File: src/rtl/maxnet_ctrl.sv
// Sequencing controller for the Maxnet winner-take-all datapath: load, check, compute, update.
// Optional iteration limit enabled by defining MAXNET_TIMEOUT_EN.
module maxnet_ctrl #(
   parameter int N        = 4,
   parameter int IDX_W    = 2,
   parameter int CNT_W    = 8,
   parameter int CALC_LAT = 2,
   parameter int MAX_ITER = 255
) (
   input  logic             clk,
   input  logic             rst,
   input  logic             start,
   input  logic [N-1:0]     nz,
   output logic             busy,
   output logic             ld_init,
   output logic             sel_init,
   output logic             ld_update,
   output logic             done,
   output logic [IDX_W-1:0] winner,
   output logic             no_winner,
   output logic             timeout,
   output logic [CNT_W-1:0] iter_cnt,
   output logic [2:0]       dbg_state
);

   // start/busy handshake: start is accepted only on a cycle where busy is low (IDLE);
   // it is ignored otherwise, and a held start relaunches once DONE returns to IDLE.
   typedef enum logic [2:0] {
      S_IDLE   = 3'd0,
      S_LOAD   = 3'd1,
      S_CHECK  = 3'd2,
      S_CALC   = 3'd3,
      S_UPDATE = 3'd4,
      S_DONE   = 3'd5
   } state_t;

   localparam int              WAIT_W    = (CALC_LAT > 1) ? $clog2(CALC_LAT) : 1;
   localparam logic [WAIT_W-1:0] WAIT_INIT = WAIT_W'(CALC_LAT - 1);

   state_t             r_state;
   state_t             w_next;
   logic [WAIT_W-1:0]  r_wait;
   logic [IDX_W-1:0]   r_winner;
   logic               r_no_winner;
   logic [CNT_W-1:0]   r_iter;
   logic               w_seen;
   logic               w_multi;
   logic [IDX_W-1:0]   w_low_idx;
   logic               w_limit;

   // Scan high to low so the last hit is the lowest set index; a second hit marks >1 active.
   always_comb begin
      w_seen    = 1'b0;
      w_multi   = 1'b0;
      w_low_idx = '0;
      for (int i = N - 1; i >= 0; i--) begin
         if (nz[i]) begin
            w_multi   = w_multi | w_seen;
            w_seen    = 1'b1;
            w_low_idx = IDX_W'(i);
         end
      end
   end

`ifdef MAXNET_TIMEOUT_EN
   logic r_timeout;
   assign w_limit = (r_iter == CNT_W'(MAX_ITER));
   assign timeout = r_timeout;
`else
   assign w_limit = 1'b0;
   assign timeout = 1'b0;
`endif

   always_ff @(posedge clk or posedge rst) begin
      if (rst) r_state <= S_IDLE;
      else     r_state <= w_next;
   end

   always_comb begin
      w_next    = r_state;
      busy      = 1'b1;
      ld_init   = 1'b0;
      sel_init  = 1'b0;
      ld_update = 1'b0;
      done      = 1'b0;
      case (r_state)
         S_IDLE: begin
            busy = 1'b0;
            if (start) w_next = S_LOAD;
         end
         S_LOAD: begin
            ld_init  = 1'b1;
            sel_init = 1'b1;
            w_next   = S_CHECK;
         end
         S_CHECK:  w_next = (w_multi && !w_limit) ? S_CALC : S_DONE;
         S_CALC:   if (r_wait == '0) w_next = S_UPDATE;
         S_UPDATE: begin
            ld_update = 1'b1;
            w_next    = S_CHECK;
         end
         S_DONE: begin
            done   = 1'b1;
            w_next = S_IDLE;
         end
         default: begin
            busy   = 1'b0;
            w_next = S_IDLE;
         end
      endcase
   end

   always_ff @(posedge clk or posedge rst) begin
      if (rst) begin
         r_wait      <= '0;
         r_winner    <= '0;
         r_no_winner <= 1'b0;
         r_iter      <= '0;
`ifdef MAXNET_TIMEOUT_EN
         r_timeout   <= 1'b0;
`endif
      end else begin
         case (r_state)
            S_IDLE: begin
               if (start) begin
                  r_winner    <= '0;
                  r_no_winner <= 1'b0;
                  r_iter      <= '0;
`ifdef MAXNET_TIMEOUT_EN
                  r_timeout   <= 1'b0;
`endif
               end
            end
            S_CHECK: begin
               if (!w_seen) begin
                  r_no_winner <= 1'b1;
                  r_winner    <= '0;
               end else if (!w_multi) begin
                  r_winner <= w_low_idx;
               end else if (w_limit) begin
                  r_winner <= w_low_idx;
`ifdef MAXNET_TIMEOUT_EN
                  r_timeout <= 1'b1;
`endif
               end else begin
                  r_wait <= WAIT_INIT;
               end
            end
            S_CALC: if (r_wait != '0) r_wait <= r_wait - 1'b1;
            S_UPDATE: if (r_iter != '1) r_iter <= r_iter + 1'b1;
            default: ;
         endcase
      end
   end

   assign winner    = r_winner;
   assign no_winner = r_no_winner;
   assign iter_cnt  = r_iter;
   assign dbg_state = r_state;

endmodule

File: config.mk
export PLATFORM = asap7
export DESIGN_NAME = maxnet_ctrl
export DESIGN_NICKNAME = d
export VERILOG_FILES = /design/src/rtl/maxnet_ctrl.sv
export SDC_FILE = /design/constraint.sdc
export NUM_CORES = 1
export LEC_CHECK = 0
export ABC_CLOCK_PERIOD_IN_PS = 389
export BUFFER_PORTS_ARGS = -buffer_cell BUFx2_ASAP7_75t_R
export CELL_PAD_IN_SITES_DETAIL_PLACEMENT = 1
export CELL_PAD_IN_SITES_GLOBAL_PLACEMENT = 2
export CORE_MARGIN = 1
export CORE_UTILIZATION = 36
export CORNER = TC
export DETAILED_ROUTE_END_ITERATION = 7
export GPL_ROUTABILITY_DRIVEN = 0
export PLACE_DENSITY = 0.94
export REMOVE_ABC_BUFFERS = 1
export SLEW_MARGIN = 15
export SYNTH_ARGS = -nofsm -noshare
export SYNTH_HDL_FRONTEND = slang
export SYNTH_SLANG_ARGS = --single-unit
File: constraint.sdc
# times in ps, capacitances in fF
create_clock -name clk -period 389 [get_ports clk]
set_input_delay 19.45 -clock clk [delete_from_list [all_inputs] [get_ports clk]]
set_output_delay 19.45 -clock clk [all_outputs]
set_load 1 [all_outputs]
After elaboration in Yosys (flattened, before gate mapping)
Cells that the tools add are included.
{"block": "op_classes", "addsub": 2, "n_eq_ne": 13, "bitwise": 2, "n_reduce_logical": 11, "n_mux": 33}
{"cell": "two-way mux 1 bit", "n": 16}
{"cell": "two-way mux 8 bit", "n": 2}
{"cell": "one-hot mux 8 bit (2 select lines)", "n": 1}
{"cell": "two-way mux 2 bit", "n": 7}
{"cell": "!= test 2 bit (second input constant)", "n": 6}
{"cell": "one-hot mux 3 bit (4 select lines)", "n": 1}
{"cell": "AND reduction 3 bit", "n": 4}
{"cell": "two-way mux 3 bit", "n": 3}
{"cell": "adder 8 x 1 -> 8 bit (second input constant)", "n": 1}
{"cell": "!= test 8 bit (second input constant)", "n": 1}
{"cell": "equality test 3 x 2 -> 1 bit (second input constant)", "n": 2}
{"cell": "equality test 3 bit (second input constant)", "n": 2}
{"cell": "nonzero test 2 bit", "n": 3}
{"cell": "OR reduction 5 bit", "n": 1}
{"cell": "one-hot mux 1 bit (2 select lines)", "n": 2}
{"cell": "one-hot mux 2 bit (2 select lines)", "n": 1}
{"cell": "equality test 3 x 1 -> 1 bit (second input constant)", "n": 1}
{"cell": "logical NOT 3 bit", "n": 1}
{"cell": "!= test 3 bit (second input constant)", "n": 1}
{"cell": "OR 1 bit", "n": 2}
{"cell": "AND reduction 2 bit", "n": 1}
{"cell": "OR reduction 2 bit", "n": 1}
{"cell": "subtractor 1 bit (second input constant)", "n": 1}
{"block": "totals", "out_inout_bits": 20, "regBits": 15, "elab_cells": 66}

Depth between registers and ports, before layout
{"block": "depth", "depth_word": 9, "ltp_mapped": 6, "mapped_depth_nobuf": 5}

Worst setup path after synthesis
OpenSTA, ideal clock, no wires.
{"block": "synth_path", "path_kind": "reg2reg", "from": "register r_iter[1], in the netlist iter_cnt[1]", "to": "register r_iter[7], in the netlist iter_cnt[7]", "arrival_ps": 228.5, "stages_incl_launch_ff": 5, "t_required_ps": 360.4, "n_path_buf": 0, "path_slack_ps": 131.9, "path_cell_list": "DFFASRHQNx1 > OR4x1 > OR3x1 > OR5x1 > OAI21x1"}
{"block": "synth_between", "elab_chain_cells": 3, "elab_cells_between_ends": 6, "classes_between": "add/sub (1); eq/ne (2); mux (2); reduce/logical (1)"}
{"element": "from (decl)", "line_no": "45", "source": "logic [CNT_W-1:0] r_iter;"}
{"element": "from (signal assigned)", "line_no": "150", "source": "S_UPDATE: if (r_iter != '1) r_iter <= r_iter + 1'b1;"}
{"element": "adder 8 x 1 -> 8 bit / != test 8 bit (equally long branches)", "line_no": "150"}
{"element": "two-way mux 8 bit / != test 2 bit (equally long branches)"}
{"element": "one-hot mux 8 bit (2 select lines) / AND reduction 3 bit (equally long branches)"}
Several ways; a longest one is shown, not always the timed one. The select of a mux whose other input is x is not followed.
A chain may end at the register's enable or synchronous reset.

Final worst setup path
{"block": "layout_path", "from": "register r_state[0], in the netlist dbg_state[0]", "to": "output ld_update"}
{"block": "layout_between", "elab_chain_cells": 2}
{"element": "from (decl)", "line_no": "40", "source": "state_t r_state;"}
{"element": "from (signal assigned)", "line_no": "76", "source": "else r_state <= w_next;"}
{"element": "equality test 3 bit", "line_no": "86", "source": "case (r_state)"}
{"element": "two-way mux 1 bit", "line_no": "86"}
{"element": "to (decl)", "line_no": "17", "source": "output logic ld_update,"}
Every way passes these cells.

==> impl_metrics.py <==
metrics = {
    "synthesis": {
        "synth_top_cells_by_area": "DFFASRHQNx1_ASAP7_75t_R, OAI21x1_ASAP7_75t_R, INVx1_ASAP7_75t_R",
        "async_flop_share_pct": 100,
        "post_synth_inst_count": 102,
        "synth_compound_gate_area_share_pct": 23.4,
        "synth_warnings": 1,
        "synth_fa_ha_area_share_pct": 0.966,
        "post_synth_and_or_nand_nor_area_fraction_pct": 18.3,
        "synthesis.area_um2": 13.6,
        "ys_top_cells_by_count": "INVx1_ASAP7_75t_R, DFFASRHQNx1_ASAP7_75t_R, AO21x1_ASAP7_75t_R, OAI21x1_ASAP7_75t_R",
        "synthMostInstantiatedCell": "INVx1_ASAP7_75t_R",
        "ys_ff_latch": 15,
        "synth-main-ff-cell": "DFFASRHQNx1_ASAP7_75t_R",
        "synth_area_leader_cell": "DFFASRHQNx1_ASAP7_75t_R",
        "dominant_combinational_cell_family_by_area_after_synthesis": "compound AO/OA/AOI/OAI gates",
        "avgSynthCellArea_um2": 0.133,
        "synth-seq-area-share_pct": 41.8,
        "synth.lib_cells_used.distinct": 28,
        "synth_top_cell_area_share_pct": 41.8,
        "parity_gate_share_of_the_synthesized_area_counting_xor_and_xnor_cells_pct": 4.72,
    },
    "hold_path": {
        "timing.hold.worst.class": "in -> async",
    },
    "floorplan": {
        "placeableCoreArea_um2": 36.2,
        "floorplan.initialDensity_pct": 37.5,
        "die_width_um": 8.14,
        "die_y_um": 8.14,
        "floorplan.die_area_um2": 66.3,
        "floorplan.io_pins": 27,
        "core.rowCount": 22,
    },
    "detailed_routing": {
        "drc": 0,
        "wl_m2_um": 103,
        "drt-pass1-iter-count": 3,
        "drt-initial-drc-count": 5,
        "highest_metal_used": "M5",
        "drt-wirelength-per-cell_um": 1.42,
        "routed-wl-m3_um": 128,
        "routed-wl-m4_um": 26,
        "viasPerCell": 5.43,
        "routed_wirelength_um": 262,
        "antenna_violating_nets_post_route": 0,
        "num_vias": 1005,
    },
    "power": {
        "powerDensity_mw_per_mm2": 13000,
        "leakage_nw": 11.6,
        "vdd_drop_max_mv": 2.52,
    },
    "grt": {
        "grt.total_usage_pct": 5.02,
        "vias_in_the_first_global_route": 1021,
        "largest_net_degree_at_the_start_of_global_routing": 16,
        "grt_first_pass_wirelength_um": 443,
        "overflow": 0,
    },
    "critical_path": {
        "r2r_start": "iter_cnt[1]",
        "critPathRequiredTime_ps": 370,
        "startpoint_type": "flip-flop",
        "worst_setup_path_end_kind": "output port",
        "critPathKind": "reg -> out",
        "timing_startpoint_of_the_critical_path": "dbg_state[0]",
        "cp_data_arrival_time_ps": 254,
        "rr_worst_depth": 4,
        "timing.critical_path.fanout_max": 11,
    },
    "placement": {
        "hpwlAfterDp_um": 218,
        "port-buffer-count": 25,
    },
    "timing": {
        "hold_slack_ps": 3.49,
        "final_period_minus_worst_setup_slack_ps": 273,
        "slew_violations": 0,
        "post-route-period-util_pct": 70.2,
        "finalSetupTns_ps": 0,
        "setup_viol": 0,
        "fmax_ghz": 3.66,
        "hold_vio_cnt_final": 0,
        "unrepaired_setup_endpoints_after_global_routing": "no",
        "timing.max_slew.rel_slack_pct": 59.8,
        "fin_worst_skew_ps": 3.06,
        "worstMarginPinSlew_ps": 129,
    },
    "cells_and_area": {
        "finalCoreUtilization_pct": 47.7,
        "antenna_cells_inserted": 0,
        "layout.nets": 149,
        "drive_above_1_share_pct": 34.0,
        "area_growth_pct": 27.1,
    },
    "clocking": {
        "root_buffer": "BUFx2_ASAP7_75t_R",
        "tritoncts.num_buffers": 3,
        "clk_transition_reported_paths_ps": 26,
        "postCtsSetupRepairBufs": 0,
        "htree_num_levels": 1,
        "cts_num_sinks": 15,
        "tritoncts": "built",
        "worst_skew_pair.late_latency_ps": 42,
        "cts_max_path_buffers": 2,
    },
    "status": {
        "outcome": "completed",
    },
    "job": {
        "max_cap_viol_count": 0,
    },
}
timing repair:
action	4_1_cts	5_1_grt
hold endpoints to repair	1	0
gates resized for setup	0	0
hold buffers	1	0
through the flow:
stage	setup slack [ps]	total power, W	instances	instance area (um2)
4_1_cts	113	0.000227	185	17.3
3_3_place_gp	126	0.000201	180	16.9
5_1_grt	104	0.000235	185	17.3
6_report	116	0.000224	185	17.3
2_1_floorplan	132	0.000168	111	13.8
3_5_place_dp	123	0.000203	180	16.9
flip-flops by register name, summed over array words and instances, names as in the netlist:
signal / cells
dbg_state: 3
iter_cnt: 8
no_winner: 1
r_wait: 1
winner: 2
where the power goes:
part           switching, W  internal [W]
Combinational     0.0000616     0.0000590
Sequential        0.0000242     0.0000555
Clock             0.0000136     0.0000105
Total             0.0000994      0.000125
worst max-delay path, cell delays in order, from the launching register on:
cell and delay, ps:
DFFASRHQNx1_ASAP7_75t_R 99, AND2x2_ASAP7_75t_R 43, NAND2x2_ASAP7_75t_R 27, INVx2_ASAP7_75t_R 18, BUFx2_ASAP7_75t_R 23
worst paths after layout:
check	slack (ps)	endpoint
worst max register to register	123	iter_cnt[7]
min in group clk	16	dbg_state[0]
worst min-delay path	3	iter_cnt[1]
max in group asynchronous	360	winner[0]
worst max-delay path	116	ld_update
worst min register to register	60	iter_cnt[7]
cell type report:
type                            instances  area [um2]
Timing Repair Buffer                   26        1.90
Tie cell                               16       0.700
Tap cell                               44        1.28
Clock buffer                            4       0.292
Multi-Input combinational cell         59        6.44
Sequential cell                        15        5.69
Inverter                               21       0.977
Fill cell                             266        19.0
cell families after synthesis:
family / after synthesis
compound gates: 28
fa+ha+maj: 1
simple gates: 26
other cells: 2
buf+inv: 26
xor+xnor: 4
flops: 15
cells in the final DEF (no fill, tap or decap), types with 2 or more instances in the layout:
master	n
AND2x2_ASAP7_75t_R	2
AND3x1_ASAP7_75t_R	5
AO21x1_ASAP7_75t_R	7
AO221x1_ASAP7_75t_R	2
AO32x1_ASAP7_75t_R	3
BUFx2_ASAP7_75t_R	30
DFFASRHQNx1_ASAP7_75t_R	15
INVx1_ASAP7_75t_R	17
INVx2_ASAP7_75t_R	4
NAND2x1_ASAP7_75t_R	5
NOR2x1_ASAP7_75t_R	2
OA211x2_ASAP7_75t_R	3
OA21x2_ASAP7_75t_R	2
OAI21x1_ASAP7_75t_R	7
OAI22x1_ASAP7_75t_R	3
OR3x1_ASAP7_75t_R	5
OR5x1_ASAP7_75t_R	2
TIEHIx1_ASAP7_75t_R	15
XNOR2x2_ASAP7_75t_R	4
metal layers:
metal,vias to the layer above,GRT usage (%)
M1,405,-
M2,546,10.5
M3,46,10.3
M4,8,2.54
M5,0,1.17
M6,0,0
M7,-,0
Note: power is estimated with default switching activity, not from simulation.
